==> config.mk <==
export PLATFORM = asap7
export DESIGN_NAME = vga_frame_scheduler_flat
export DESIGN_NICKNAME = d
export VERILOG_FILES = /design/src/rtl/vga_frame_scheduler_if.sv /design/src/rtl/vga_frame_scheduler.sv /design/src/flat_wrapper.sv
export SDC_FILE = /design/constraint.sdc
export NUM_CORES = 1
export LEC_CHECK = 0
export BUFFER_PORTS_ARGS = -buffer_cell BUFx2_ASAP7_75t_R
export CAP_MARGIN = 15
export CORE_MARGIN = 1.5
export CORE_UTILIZATION = 59
export CORNER = TC
export CTS_CLUSTER_DIAMETER = 15
export CTS_CLUSTER_SIZE = 28
export DETAILED_ROUTE_END_ITERATION = 8
export PLACE_DENSITY = 0.93
export SLEW_MARGIN = 20
export SYNTH_ARGS = -nofsm -noshare
export SYNTH_HDL_FRONTEND = slang
export SYNTH_SLANG_ARGS = --single-unit
==> constraint.sdc <==
# times in ps, capacitances in fF
create_clock -name i_clk -period 650 [get_ports i_clk]
set_input_delay 97.5 -clock i_clk [delete_from_list [all_inputs] [get_ports i_clk]]
set_output_delay 97.5 -clock i_clk [all_outputs]
set_load 3 [all_outputs]
==> src/rtl/vga_frame_scheduler_if.sv <==
// Bundle of the signals between the frame scheduler and its neighbours.
//
// The scheduler sits between three parties: the VGA timing generator, the
// camera capture writer and the dual-bank frame-buffer BRAM.
//
// Modports:
//   slave  - the scheduler side (vga_frame_scheduler)
//   master - the environment side (timing generator, writer, BRAM, DAC)
//
// Signals:
//   i_x_counter/i_y_counter   pixel column 0..799 / line 0..524
//   i_video, i_hsync, i_vsync active-area flag and active-low syncs
//   i_wr_frame_done           one-cycle pulse, writer finished o_wr_bank
//   i_rd_data                 RGB444 read data from BRAM
//   o_wr_bank, o_wr_ready     bank the writer fills, and permission to start
//   o_rd_bank, o_rd_en,
//   o_rd_addr                 BRAM read port (bank select, enable, address)
//   o_red/o_green/o_blue      pixel to DAC
//   o_hsync, o_vsync          syncs delayed to line up with RGB
//   o_drop_count              ignored frame-done pulses (FB_DROP_COUNT_EN only)
interface vga_frame_scheduler_if #(
    parameter int unsigned ADDR_W = 17
);
    logic [9:0]        i_x_counter;
    logic [9:0]        i_y_counter;
    logic              i_video;
    logic              i_hsync;
    logic              i_vsync;
    logic              i_wr_frame_done;
    logic [11:0]       i_rd_data;
    logic              o_wr_bank;
    logic              o_wr_ready;
    logic              o_rd_bank;
    logic              o_rd_en;
    logic [ADDR_W-1:0] o_rd_addr;
    logic [3:0]        o_red;
    logic [3:0]        o_green;
    logic [3:0]        o_blue;
    logic              o_hsync;
    logic              o_vsync;
`ifdef FB_DROP_COUNT_EN
    logic [15:0]       o_drop_count;
`endif

    modport slave (
        input  i_x_counter, i_y_counter, i_video, i_hsync, i_vsync, i_wr_frame_done,
        input  i_rd_data,
        output o_wr_bank, o_wr_ready, o_rd_bank, o_rd_en, o_rd_addr,
        output o_red, o_green, o_blue, o_hsync, o_vsync
`ifdef FB_DROP_COUNT_EN
        , output o_drop_count
`endif
    );

    modport master (
        output i_x_counter, i_y_counter, i_video, i_hsync, i_vsync, i_wr_frame_done,
        output i_rd_data,
        input  o_wr_bank, o_wr_ready, o_rd_bank, o_rd_en, o_rd_addr,
        input  o_red, o_green, o_blue, o_hsync, o_vsync
`ifdef FB_DROP_COUNT_EN
        , input o_drop_count
`endif
    );
endinterface

==> src/rtl/vga_frame_scheduler.sv <==
// Two-bank frame-buffer scheduler between the OV7670 capture writer and a
// 640x480@60 VGA timing generator.
//
// - Swaps display and write banks only at line V_DISP (start of vertical
//   blanking), so a displayed frame never tears.
// - Builds 2x-upscaled read addresses from the VGA counters without a
//   multiplier (running row_base register).
// - Delays video/hsync/vsync by PIPE = RD_LAT + 2 cycles so they line up with
//   the registered RGB output.
//
// Ports:
//   i_clk   pixel clock (25 MHz)
//   i_rstn  asynchronous active-low reset
//   bus     vga_frame_scheduler_if.slave (counters, syncs, writer handshake,
//           BRAM read port, RGB/sync outputs)
//
// Optional macro FB_DROP_COUNT_EN: adds bus.o_drop_count, a saturating count of
// frame-done pulses ignored because a swap was already pending.
module vga_frame_scheduler #(
    parameter int unsigned IMG_W  = 320,
    parameter int unsigned IMG_H  = 240,
    parameter int unsigned ADDR_W = 17,
    parameter int unsigned RD_LAT = 1,
    parameter int unsigned V_DISP = 480
) (
    input logic                 i_clk,
    input logic                 i_rstn,
    vga_frame_scheduler_if.slave bus
);
    localparam int unsigned PIPE = RD_LAT + 2;

    typedef enum logic [1:0] {StFilling, StPending, StSwap} bank_state_e;

    bank_state_e state;
    logic        rd_bank;
    logic        wr_bank;
    logic        wr_ready;

    logic [ADDR_W-1:0] row_base;
    logic [ADDR_W-1:0] base_eff;
    logic [ADDR_W-1:0] addr_next;
    logic              rd_en;
    logic [ADDR_W-1:0] rd_addr;

    logic [PIPE-2:0] video_dly;
    logic [PIPE-2:0] hsync_dly;
    logic [PIPE-2:0] vsync_dly;
    logic [11:0]     rgb;
    logic            hsync_out;
    logic            vsync_out;

    logic at_boundary;
    logic frame_start;
    logic row_step;
    logic in_range;
    logic rd_req;

    assign at_boundary = (bus.i_y_counter == 10'(V_DISP)) && (bus.i_x_counter == 10'd0);
    assign frame_start = (bus.i_y_counter == 10'd0) && (bus.i_x_counter == 10'd0);
    // Each stored row is shown on two display lines; advance after the odd one.
    assign row_step    = (bus.i_x_counter == 10'd799) && bus.i_y_counter[0] &&
                         (bus.i_y_counter < 10'(V_DISP - 1));
    assign in_range    = (bus.i_x_counter < 10'(2 * IMG_W)) &&
                         (bus.i_y_counter < 10'(2 * IMG_H));
    assign rd_req      = bus.i_video && in_range;

    // row_base clears on the same cycle (0,0) is presented, so the first pixel
    // of a frame must not see last frame's final row_base.
    assign base_eff  = frame_start ? '0 : row_base;
    assign addr_next = base_eff + ADDR_W'(bus.i_x_counter[9:1]);

    // Bank FSM with registered outputs.
    always_ff @(posedge i_clk or negedge i_rstn) begin
        if (!i_rstn) begin
            state    <= StFilling;
            rd_bank  <= 1'b0;
            wr_bank  <= 1'b1;
            wr_ready <= 1'b1;
        end else begin
            unique case (state)
                StFilling: begin
                    if (bus.i_wr_frame_done) begin
                        state    <= StPending;
                        wr_ready <= 1'b0;
                    end
                end
                StPending: begin
                    if (at_boundary) begin
                        state <= StSwap;
                    end
                end
                StSwap: begin
                    rd_bank  <= wr_bank;
                    wr_bank  <= ~wr_bank;
                    wr_ready <= 1'b1;
                    state    <= StFilling;
                end
                default: state <= StFilling;
            endcase
        end
    end

    always_ff @(posedge i_clk or negedge i_rstn) begin
        if (!i_rstn) begin
            row_base <= '0;
        end else if (frame_start) begin
            row_base <= '0;
        end else if (row_step) begin
            row_base <= row_base + ADDR_W'(IMG_W);
        end
    end

    // Address stage; the address holds while reads are disabled.
    always_ff @(posedge i_clk or negedge i_rstn) begin
        if (!i_rstn) begin
            rd_en   <= 1'b0;
            rd_addr <= '0;
        end else begin
            rd_en <= rd_req;
            if (rd_req) begin
                rd_addr <= addr_next;
            end
        end
    end

    // video/syncs travel PIPE-1 stages here, the last stage is the output register.
    always_ff @(posedge i_clk or negedge i_rstn) begin
        if (!i_rstn) begin
            video_dly <= '0;
            hsync_dly <= '1;
            vsync_dly <= '1;
            rgb       <= 12'h000;
            hsync_out <= 1'b1;
            vsync_out <= 1'b1;
        end else begin
            video_dly <= {video_dly[PIPE-3:0], bus.i_video};
            hsync_dly <= {hsync_dly[PIPE-3:0], bus.i_hsync};
            vsync_dly <= {vsync_dly[PIPE-3:0], bus.i_vsync};
            rgb       <= video_dly[PIPE-2] ? bus.i_rd_data : 12'h000;
            hsync_out <= hsync_dly[PIPE-2];
            vsync_out <= vsync_dly[PIPE-2];
        end
    end

`ifdef FB_DROP_COUNT_EN
    logic [15:0] drop_count;

    always_ff @(posedge i_clk or negedge i_rstn) begin
        if (!i_rstn) begin
            drop_count <= 16'h0000;
        end else if (bus.i_wr_frame_done && (state != StFilling) &&
                     (drop_count != 16'hFFFF)) begin
            drop_count <= drop_count + 16'd1;
        end
    end

    assign bus.o_drop_count = drop_count;
`endif

    assign bus.o_rd_bank  = rd_bank;
    assign bus.o_wr_bank  = wr_bank;
    assign bus.o_wr_ready = wr_ready;
    assign bus.o_rd_en    = rd_en;
    assign bus.o_rd_addr  = rd_addr;
    assign bus.o_red      = rgb[11:8];
    assign bus.o_green    = rgb[7:4];
    assign bus.o_blue     = rgb[3:0];
    assign bus.o_hsync    = hsync_out;
    assign bus.o_vsync    = vsync_out;
endmodule

==> src/flat_wrapper.sv <==
// flat-port wrapper written by rule: the top's interface ports become plain ports
module vga_frame_scheduler_flat 
#(
    parameter int unsigned IMG_W  = 320,
    parameter int unsigned IMG_H  = 240,
    parameter int unsigned ADDR_W = 17,
    parameter int unsigned RD_LAT = 1,
    parameter int unsigned V_DISP = 480
)
  (i_clk, i_rstn, bus_i_x_counter, bus_i_y_counter, bus_i_video, bus_i_hsync, bus_i_vsync, bus_i_wr_frame_done, bus_i_rd_data, bus_o_wr_bank, bus_o_wr_ready, bus_o_rd_bank, bus_o_rd_en, bus_o_rd_addr, bus_o_red, bus_o_green, bus_o_blue, bus_o_hsync, bus_o_vsync);
  vga_frame_scheduler_if #(.ADDR_W(ADDR_W)) bus_i ();
  input logic i_clk;
  input logic i_rstn;
  input wire logic [$bits(bus_i.i_x_counter)-1:0] bus_i_x_counter;
  input wire logic [$bits(bus_i.i_y_counter)-1:0] bus_i_y_counter;
  input wire logic [$bits(bus_i.i_video)-1:0] bus_i_video;
  input wire logic [$bits(bus_i.i_hsync)-1:0] bus_i_hsync;
  input wire logic [$bits(bus_i.i_vsync)-1:0] bus_i_vsync;
  input wire logic [$bits(bus_i.i_wr_frame_done)-1:0] bus_i_wr_frame_done;
  input wire logic [$bits(bus_i.i_rd_data)-1:0] bus_i_rd_data;
  output wire logic [$bits(bus_i.o_wr_bank)-1:0] bus_o_wr_bank;
  output wire logic [$bits(bus_i.o_wr_ready)-1:0] bus_o_wr_ready;
  output wire logic [$bits(bus_i.o_rd_bank)-1:0] bus_o_rd_bank;
  output wire logic [$bits(bus_i.o_rd_en)-1:0] bus_o_rd_en;
  output wire logic [$bits(bus_i.o_rd_addr)-1:0] bus_o_rd_addr;
  output wire logic [$bits(bus_i.o_red)-1:0] bus_o_red;
  output wire logic [$bits(bus_i.o_green)-1:0] bus_o_green;
  output wire logic [$bits(bus_i.o_blue)-1:0] bus_o_blue;
  output wire logic [$bits(bus_i.o_hsync)-1:0] bus_o_hsync;
  output wire logic [$bits(bus_i.o_vsync)-1:0] bus_o_vsync;
  assign bus_i.i_x_counter = bus_i_x_counter;
  assign bus_i.i_y_counter = bus_i_y_counter;
  assign bus_i.i_video = bus_i_video;
  assign bus_i.i_hsync = bus_i_hsync;
  assign bus_i.i_vsync = bus_i_vsync;
  assign bus_i.i_wr_frame_done = bus_i_wr_frame_done;
  assign bus_i.i_rd_data = bus_i_rd_data;
  assign bus_o_wr_bank = bus_i.o_wr_bank;
  assign bus_o_wr_ready = bus_i.o_wr_ready;
  assign bus_o_rd_bank = bus_i.o_rd_bank;
  assign bus_o_rd_en = bus_i.o_rd_en;
  assign bus_o_rd_addr = bus_i.o_rd_addr;
  assign bus_o_red = bus_i.o_red;
  assign bus_o_green = bus_i.o_green;
  assign bus_o_blue = bus_i.o_blue;
  assign bus_o_hsync = bus_i.o_hsync;
  assign bus_o_vsync = bus_i.o_vsync;
  vga_frame_scheduler #(.IMG_W(IMG_W), .IMG_H(IMG_H), .ADDR_W(ADDR_W), .RD_LAT(RD_LAT), .V_DISP(V_DISP)) u_core (.i_clk(i_clk), .i_rstn(i_rstn), .bus(bus_i));
endmodule
==> reports/metrics.sh, run 1 <==
FINAL_MAX_SLEW_VIOL_COUNT=0
HP-CLASS='in2reg'
HOLD_VIOL=0
POWER_PER_CELL_AREA_nW_PER_UM2=3538
FIN_CELLS=450
CTS_MAX_PATH_BUFFERS=2
SYNTH_XOR_AREA_SHARE_PCT=6.554
CELL_INTERNAL_PWR_uW=114.2
AVERAGE_SIZE_OF_A_MAPPED_CELL_UM2=0.1483
RSZ0062_AT_GRT='no'
NUMBER_OF_SINKS_HANDLED_BY_CLOCK_TREE_SYNTHESIS=54
WORST-PATH-MAX-FANOUT=23
SWITCHING_POWER_uW=58.48
DIE_W_UM=11.19
CTS-RESIZED-GATES=0
WORSTHOLDPATHCELLS=1
FMAXACHIEVABLE_MHz=2537
MOSTFREQUENTLAYOUTCELL='BUFx2_ASAP7_75t_R'
CTS-BUFFERS-INSERTED=5
CP_CAPTURE_TYPE='flip-flop'
WORSTREGTOREGCELLS=6
DRV_CAP=0
COMBINATIONALPOWERSHARE_PCT=25.4
R2R_SLACK_PS=338
PLACEABLECOREAREA_UM2=63.85
WORSTREG2REGEND='u_core.bus.o_rd_addr[16]$_DFFE_PN0P_'
SYNTH_WARNINGS=1
LARGEST_FAMILY_OF_LOGIC_CELLS_BY_SYNTHESIZED_AREA='simple AND/OR/NAND/NOR gates'
DESIGN.DIE.AREA_UM2=125.3
MOST_USED_CELLS_IN_THE_LAYOUT_EXCLUDING_FILL_AND_TAP_CELLS='BUFx2_ASAP7_75t_R, INVx1_ASAP7_75t_R, DFFASRHQNx1_ASAP7_75t_R, TIEHIx1_ASAP7_75t_R, AND2x2_ASAP7_75t_R'
POST_CTS.REPAIR.SETUP_BUFFERS=0
FINALCRITICALPERIOD_PS=394.2
SETUP.WORST_PATH.CLASS='in2reg'
FLOORPLAN.DIE.HEIGHT_UM=11.19
DETAIL_ROUTE.DRC_VIOLATIONS=0
FINALSETUPVIOLCOUNT=0
SINK_OF_THE_WORST_HOLD_PATH='u_core.hsync_dly[0]$_DFF_PN1_'
ROUTE.M4.WL_UM=74
CRITPATHTOPFAMILY='simple AND/OR/NAND/NOR gates'
DETAILED_PLACE_HPWL_UM=604.1
WORST_SETUP_PATH_START_KIND='input port'
HOLD_START='bus_i_hsync'
GRT_OVERFLOW_TOTAL=0
INITIAL_UTILIZATION_PCT=62.02
CLOCK-SKEW-FINAL_PS=6.137
POST_ROUTE_CELLS_DRIVE_ABOVE_1_SHARE_PCT=37.24
CP.BUFFERS_INVERTERS=2
POST_SYNTH_NUM_CELL_TYPES=33
SEQPWRFRAC_PCT=50.6
LEAKAGE_nW=34.40
MULTI_INPUT_COMB_AREA_UM2=15.86
ROWS=29
POST-PLACE-CELLS=442
NUM_ANTENNA_CELLS=0
CRIT_PATH_CELL_TRACE='BUFx2 > AND4x1 > OR2x2 > OR3x1 > INVx1 > AND2x4 > AO32x1 > OR3x1'
YOSYSSEQAREASHARE_PCT=51.69
GLOBAL_ROUTING_USAGE_ON_M3_PCT=14.86
M2_ROUTED_LENGTH_UM=252
POST_SYNTH_AND_OR_NAND_NOR_AREA_FRACTION_PCT=22.64
SYNTH.FF_LATCH_COUNT=54
GRT_UTIL_ALL_LAYERS_PCT=7.413
CRIT_PATH_MAX_INCR_DELAY_PS=84
TIMING.RR.START='u_core.row_base[11]$_DFFE_PN0P_'
LARGEST_NET_DEGREE_AT_THE_START_OF_GLOBAL_ROUTING=34
SYNTH-COMPOUND-AREA-SHARE_PCT=10.86
M3ROUTEDLENGTH_UM=359
DRTPASS1ITERATIONS=4
ROUTE.DETAILED.WL_PER_INST_UM=1.660
DETAIL_ROUTE.ITER0.VIOLATIONS=100
FILLCELLCOUNT=326
POWER_SWITCHING_SHARE_PCT=33.86
GLOBALPLACE.CONGESTION=0.5367
POWER.IR.VDD_WORST_mV=1.356
VIAS=2691
CP_COMMON_CELL='OR3x1_ASAP7_75t_R'
ARRIVAL_PS=450
GLOBAL_ROUTE_WIRE_LENGTH_BEFORE_REPAIR_UM=1200
REGISTER_CELL_AREA_AFTER_LAYOUT_UM2=20.47
FINAL_NET_COUNT=429
H_TREE_LVLS=2
TIMING.CRITICAL_PATH.SLOWEST_STAGE_CELL='OR3x1_ASAP7_75t_R'
SETUP_TOTAL_NEGATIVE_SLACK_PS=0
CLK-INSERTION-DELAY-LATE_PS=59
POSTCTSHOLDBUFS=0
LAYOUT_WORST_PATH_CYCLE_SHARE_PCT=60.65
CTS_ROOT_BUFFER='BUFx2_ASAP7_75t_R'
GLOBAL_ROUTE.USAGE.M2_PCT=15.92
RESULT_OF_THE_RUN='finished, final reports clean'
PWR-SHARE-CLK_PCT=24.0
WORST-SLEW-PIN-TRANSITION_PS=167.8
CRITICAL_PATH_CELL_COUNT=8
BUSIEST_LAYER='M2'
WORST_SLEW_MARGIN_REL_PCT=47.56
FINAL_ANTENNA_NET_COUNT=0
WORST_SETUP_HOLD_PATH_CLK_SLEW_PS=48
DRT-TOTAL-WL_UM=747
IOPINCOUNT=73
TRITONCTS='done'
NETLIST_AREA_UM2=39.60
YOSYS.AREA_SHARE.ADDER_PCT=0
ROUTED_VIA_DENSITY=5.980
GLOBAL_ROUTE.USAGE.M4_PCT=1.904
PORT-BUFFER-COUNT=72
REQUIRED_PS=706
SYNTHESIS.INSTANCES=267
GRT_PASS1_VIAS=2502
FLOW.AREA_GROWTH_FROM_SYNTHESIS_PCT=23.27
-- state kept, by name, summed over array words and instances (netlist names) --
signal	cells
u_core.bus.o_rd_bank	1
u_core.bus.o_hsync	1
u_core.video_dly	2
u_core.vsync_dly	2
u_core.state	2
u_core.bus.o_rd_addr	17
u_core.rgb	12
u_core.hsync_dly	2
u_core.row_base	11
u_core.bus.o_rd_en	1
u_core.bus.o_vsync	1
u_core.bus.o_wr_ready	1
u_core.bus.o_wr_bank	1
-- metal layers --
| metal | vias to the layer above | share of wire (%) |
|---|---|---|
| M7 | - | 0 |
| M6 | 0 | 0 |
| M5 | 2 | 8.0 |
| M4 | 46 | 9.9 |
| M3 | 183 | 48 |
| M2 | 1419 | 34 |
| M1 | 1041 | - |
-- cell type report --
| type | count | area share (%) |
|---|---|---|
| clock buffers | 6 | 0.8961 |
| clock inverters | 2 | 0.3286 |
| inverters | 57 | 5.108 |
| multi-input cells | 146 | 32.50 |
| flip-flops and latches | 54 | 41.94 |
| well taps | 58 | 3.465 |
| tie cells | 54 | 4.839 |
| repair buffers | 73 | 10.93 |
-- power by group through the flow --
stage	clock network [mW]	registers, mW	logic, mW
floorplan	0	0.0898	0.0279
global placement	0	0.0901	0.0434
detailed placement	0	0.0903	0.0439
CTS	0.0419	0.0874	0.0441
global route	0.0442	0.0878	0.0461
finish	0.0415	0.0874	0.0439
-- how the worst max path moves through the flow --
stage,from,end,slack (ps)
global route,bus_i_y_counter[6],u_core.bus.o_rd_addr[12]$_DFFE_PN0P_,247
finish,bus_i_y_counter[8],u_core.bus.o_rd_addr[12]$_DFFE_PN0P_,256
floorplan,bus_i_y_counter[2],u_core.bus.o_rd_addr[11]$_DFFE_PN0P_,327
CTS,bus_i_y_counter[8],u_core.bus.o_rd_addr[12]$_DFFE_PN0P_,259
global placement,bus_i_y_counter[6],u_core.bus.o_rd_addr[12]$_DFFE_PN0P_,203
detailed placement,bus_i_y_counter[8],u_core.bus.o_rd_addr[12]$_DFFE_PN0P_,195
-- metrics by stage --
stage / power [mW] / utilization (%) / hold WS [ps] / instance area [µm²] / setup slack [ps]
after CTS: 0.1734 / 76.46 / 28.91 / 48.81 / 258.9
final: 0.1727 / 76.46 / 28.38 / 48.81 / 255.8
after floorplan: 0.1177 / - / 46.63 / 41.92 / 327.1
after global routing: 0.1782 / 76.46 / 24.11 / 48.81 / 246.6
after detailed placement: 0.1342 / 75.52 / 47.41 / 48.22 / 194.6
after global placement: 0.1335 / 75.52 / 46.84 / 48.22 / 202.7
-- cell families (layout without fill, tap and decap cells) --
| logic type | Yosys count | in the layout |
|---|---|---|
| simple gates | 93 | 93 |
| buf+inv | 66 | 138 |
| flops | 54 | 54 |
| compound gates | 37 | 37 |
| xor+xnor | 16 | 16 |
| other cells | 1 | 54 |
-- synthesized netlist by cell type (all sizes together) --
| master | number | area [µm²] |
|---|---|---|
| INV | 57 | 2.493 |
| DFFASRHQN | 54 | 20.47 |
| AND2 | 32 | 2.974 |
| XNOR2 | 14 | 2.274 |
| AO21 | 13 | 1.137 |
| NAND2 | 12 | 1.050 |
| AND3 | 11 | 0.9623 |
| AND4 | 10 | 1.021 |
| BUF | 9 | 0.7290 |
| OA21 | 9 | 0.9185 |
| OR3 | 8 | 0.7144 |
| NOR2 | 4 | 0.3499 |
| OAI21 | 4 | 0.4666 |
| OR4 | 4 | 0.4082 |
| OA211 | 3 | 0.3499 |
| OR2 | 3 | 0.2624 |
| OR5 | 3 | 0.3499 |
| AND5 | 2 | 0.2333 |
| AOI211 | 2 | 0.3499 |
| NAND3 | 2 | 0.3208 |
| NOR3 | 2 | 0.3208 |
| XOR2 | 2 | 0.3208 |
| AO211 | 1 | 0.2333 |
| AO221 | 1 | 0.1458 |
| AO22 | 1 | 0.1312 |
| AO31 | 1 | 0.2333 |
| AO32 | 1 | 0.1166 |
| OA31 | 1 | 0.2187 |
| TIEHI | 1 | 0.04374 |
Power figures use the tool's default switching activity.
==> run 2: changes to the inputs <==
--- a/config.mk
+++ b/config.mk
@@ -8,12 +8,12 @@
 export BUFFER_PORTS_ARGS = -buffer_cell BUFx2_ASAP7_75t_R
 export CAP_MARGIN = 15
 export CORE_MARGIN = 1.5
-export CORE_UTILIZATION = 59
+export CORE_UTILIZATION = 49
 export CORNER = TC
 export CTS_CLUSTER_DIAMETER = 15
 export CTS_CLUSTER_SIZE = 28
 export DETAILED_ROUTE_END_ITERATION = 8
-export PLACE_DENSITY = 0.93
+export PLACE_DENSITY = 0.83
 export SLEW_MARGIN = 20
 export SYNTH_ARGS = -nofsm -noshare
 export SYNTH_HDL_FRONTEND = slang
==> constraint.sdc (replaced) <==
# times in ps, capacitances in fF
create_clock -name i_clk -period 335 [get_ports i_clk]
set_input_delay 50.25 -clock i_clk [delete_from_list [all_inputs] [get_ports i_clk]]
set_output_delay 50.25 -clock i_clk [all_outputs]
set_load 3 [all_outputs]
==> reports/metrics.sh, run 2 (synthesis results as in run 1) <==
DESIGN.DIE.AREA_UM2=143.7  # +15%
POWER.IR.VDD_WORST_mV=2.402  # +77%
INITIAL_UTILIZATION_PCT=51.13  # -11 points
CTS_MAX_PATH_BUFFERS=2  # unchanged
FINALINSTANCEAREA_UM2=51.18  # +4.8%
CELL_INTERNAL_PWR_uW=225.1  # +97%
RSZ0062_AT_GRT='no'
MOSTFREQUENTLAYOUTCELL='BUFx2_ASAP7_75t_R'
NUMBER_OF_SINKS_HANDLED_BY_CLOCK_TREE_SYNTHESIS=54  # unchanged
PLACEABLECOREAREA_UM2=77.45  # +21%
POST_ROUTE_CELLS_DRIVE_ABOVE_1_SHARE_PCT=41.01  # +3.8 points
COMBINATIONALPOWERSHARE_PCT=26.0  # +0.6 points
CTS_ROOT_BUFFER='BUFx2_ASAP7_75t_R'
NUM_ANTENNA_CELLS=0  # unchanged
FINAL_NET_COUNT=454  # +5.8%
H_TREE_LVLS=2  # unchanged
ARRIVAL_PS=348  # -103 ps
ROUTE.DETAILED.WL_PER_INST_UM=1.570  # -5.4%
DRTPASS1ITERATIONS=4  # unchanged
WORST_SETUP_HOLD_PATH_CLK_SLEW_PS=53  # +5 ps
SWITCHING_POWER_uW=119.3  # +100%
DIE_W_UM=11.99  # +7.1%
DETAIL_ROUTE.ITER0.VIOLATIONS=62  # -38%
GLOBALPLACE.CONGESTION=0.5145  # -4.1%
DPL_CELL_AREA_UM2=49.00  # +1.6%
HOLD-WORST-SLACK_PS=4.478  # -23.90 ps
ROUTED_VIA_DENSITY=5.778  # -3.4%
FLOW.AREA_GROWTH_FROM_SYNTHESIS_PCT=29.24
SETUP_TOTAL_NEGATIVE_SLACK_PS=0  # unchanged
WORST-SLEW-PIN-TRANSITION_PS=154.0  # -13.76 ps
CRIT_PATH_CELL_TRACE='INVx1 > AND3x1 > NAND2x1 > OR5x1 > XOR2x2 > AO31x2'
WORST_SLEW_MARGIN_REL_PCT=51.86  # +4.3 points
POWER_SWITCHING_SHARE_PCT=34.65  # +0.79 points
VIAS=2779  # +3.3%
TRITONCTS='done'
LARGEST_NET_DEGREE_AT_THE_START_OF_GLOBAL_ROUTING=32  # -5.9%
DRV_CAP=0  # unchanged
CLOCK-SKEW-FINAL_PS=6.805  # +0.6675 ps
SEQPWRFRAC_PCT=49.1  # -1.5 points
WORSTREGTOREGCELLS=6  # unchanged
PWR-SHARE-CLK_PCT=24.8  # +0.8 points
TIMING.CRITICAL_PATH.SLOWEST_STAGE_CELL='DFFASRHQNx1_ASAP7_75t_R'
DETAIL_ROUTE.DRC_VIOLATIONS=0  # unchanged
REQUIRED_PS=380  # -326 ps
HOLD_VIOL=0  # unchanged
FMAXACHIEVABLE_MHz=3302
FLOORPLAN.DIE.HEIGHT_UM=11.99  # +7.1%
POST_CTS.REPAIR.SETUP_BUFFERS=0  # unchanged
WORST_SETUP_PATH_START_KIND='flip-flop'
MOST_USED_CELLS_IN_THE_LAYOUT_EXCLUDING_FILL_AND_TAP_CELLS='BUFx2_ASAP7_75t_R, INVx1_ASAP7_75t_R, DFFASRHQNx1_ASAP7_75t_R, TIEHIx1_ASAP7_75t_R, AND2x2_ASAP7_75t_R'
CRIT_PATH_MAX_INCR_DELAY_PS=82  # -2 ps
FINAL_MAX_SLEW_VIOL_COUNT=0  # unchanged
DRT-TOTAL-WL_UM=755  # +1.1%
SETUP.WORST_PATH.CLASS='reg2reg'
CTS-BUFFERS-INSERTED=5  # unchanged
FINALSETUPVIOLCOUNT=0  # unchanged
LEAKAGE_nW=36.84  # +7.1%
WORST-PATH-MAX-FANOUT=6  # -74%
FINALCRITICALPERIOD_PS=302.9
CP_CAPTURE_TYPE='flip-flop'
CTS-RESIZED-GATES=0  # unchanged
GRT_OVERFLOW_TOTAL=0  # unchanged
PLACEMENT.SETUP.WORST_SLACK_PS=10.81  # -183.8 ps
GRT_UTIL_ALL_LAYERS_PCT=6.496  # -0.92 points
RESULT_OF_THE_RUN='finished, final reports clean'
IOPINCOUNT=73  # unchanged
CLK-INSERTION-DELAY-LATE_PS=60  # about the same
ROWS=32  # +10%
FINAL_ANTENNA_NET_COUNT=0  # unchanged
HP-CLASS='in2async'
GRT_PASS1_VIAS=2646  # +5.8%
GLOBAL_ROUTE_WIRE_LENGTH_BEFORE_REPAIR_UM=1257  # +4.8%
PORT-BUFFER-COUNT=72  # unchanged
LARGEST_REG_FLOPS=17  # unchanged
FINAL_WORST_SLACK_PS=32.12  # -223.7 ps
POWER_PER_CELL_AREA_nW_PER_UM2=6731  # +90%
DETAILED_PLACE_HPWL_UM=600.7  # -0.56%
LAYOUT_WORST_PATH_CYCLE_SHARE_PCT=90.41
## run 2: worst paths after layout
check / startpoint / endpoint / slack (ps)
min in group i_clk: bus_i_wr_frame_done / u_core.bus.o_wr_ready$_DFFE_PN1P_ / 9
max reg2reg: u_core.row_base[12]$_DFFE_PN0P_ / u_core.bus.o_rd_addr[16]$_DFFE_PN0P_ / 32
max in group asynchronous: i_rstn / u_core.row_base[16]$_DFFE_PN0P_ / 226
min reg2reg: u_core.video_dly[0]$_DFF_PN0_ / u_core.video_dly[1]$_DFF_PN0_ / 42
max: u_core.row_base[12]$_DFFE_PN0P_ / u_core.bus.o_rd_addr[16]$_DFFE_PN0P_ / 32
min: i_rstn / u_core.state[0]$_DFFE_PN0P_ / 4
## run 2: layout make-up
class | instances | area [µm²]
Clock buffer | 5 | 0.3645
Clock inverter | 3 | 0.4957
Fill cell | 382 | 26.27
Inverter | 57 | 2.493
Multi-Input combinational cell | 146 | 15.86
Sequential cell | 54 | 20.47
Tap cell | 64 | 1.866
Tie cell | 54 | 2.362
Timing Repair Buffer | 98 | 7.261
## run 2: power by group through the flow
stage                     clock (mW)  combinational (mW)  sequential (mW)
final                         0.0855              0.0897            0.169
after global routing          0.0924              0.0946            0.170
after CTS                     0.0881              0.0902            0.169
after detailed placement           0              0.0863            0.175
after global placement             0              0.0857            0.175
after floorplan                    0              0.0541            0.174
## run 2: through the flow
| stage | utilization (%) | cells | power [mW] |
|---|---|---|---|
| after floorplan | - | 320 | 0.2283 |
| after global placement | 63.27 | 455 | 0.2604 |
| after detailed placement | 63.27 | 455 | 0.2614 |
| after CTS | 66.08 | 481 | 0.3477 |
| after global routing | 66.08 | 481 | 0.3572 |
| final | 66.08 | 481 | 0.3444 |
## run 2: repair_timing
item / 4_1_cts / 5_1_grt
endpoints found under the hold margin: 15 / 0
setup endpoints to repair: 0 / 0
hold buffers: 18 / 0
## run 2: critical path, delay by kind of cell (launching register included)
kind	cells	cell delay (ps)
compound gates	1	21
simple gates	3	122
buf+inv	1	26
flops	1	82
xor+xnor	1	36
## run 2: layer usage
layer  track usage (%)  wire, µm  vias to the layer above
M1                   -         -                     1090
M2               13.99       276                     1482
M3               13.16       364                      167
M4               1.568        60                       40
M5               3.001        52                        0
M6                   0         0                        0
M7                   0         0                        -
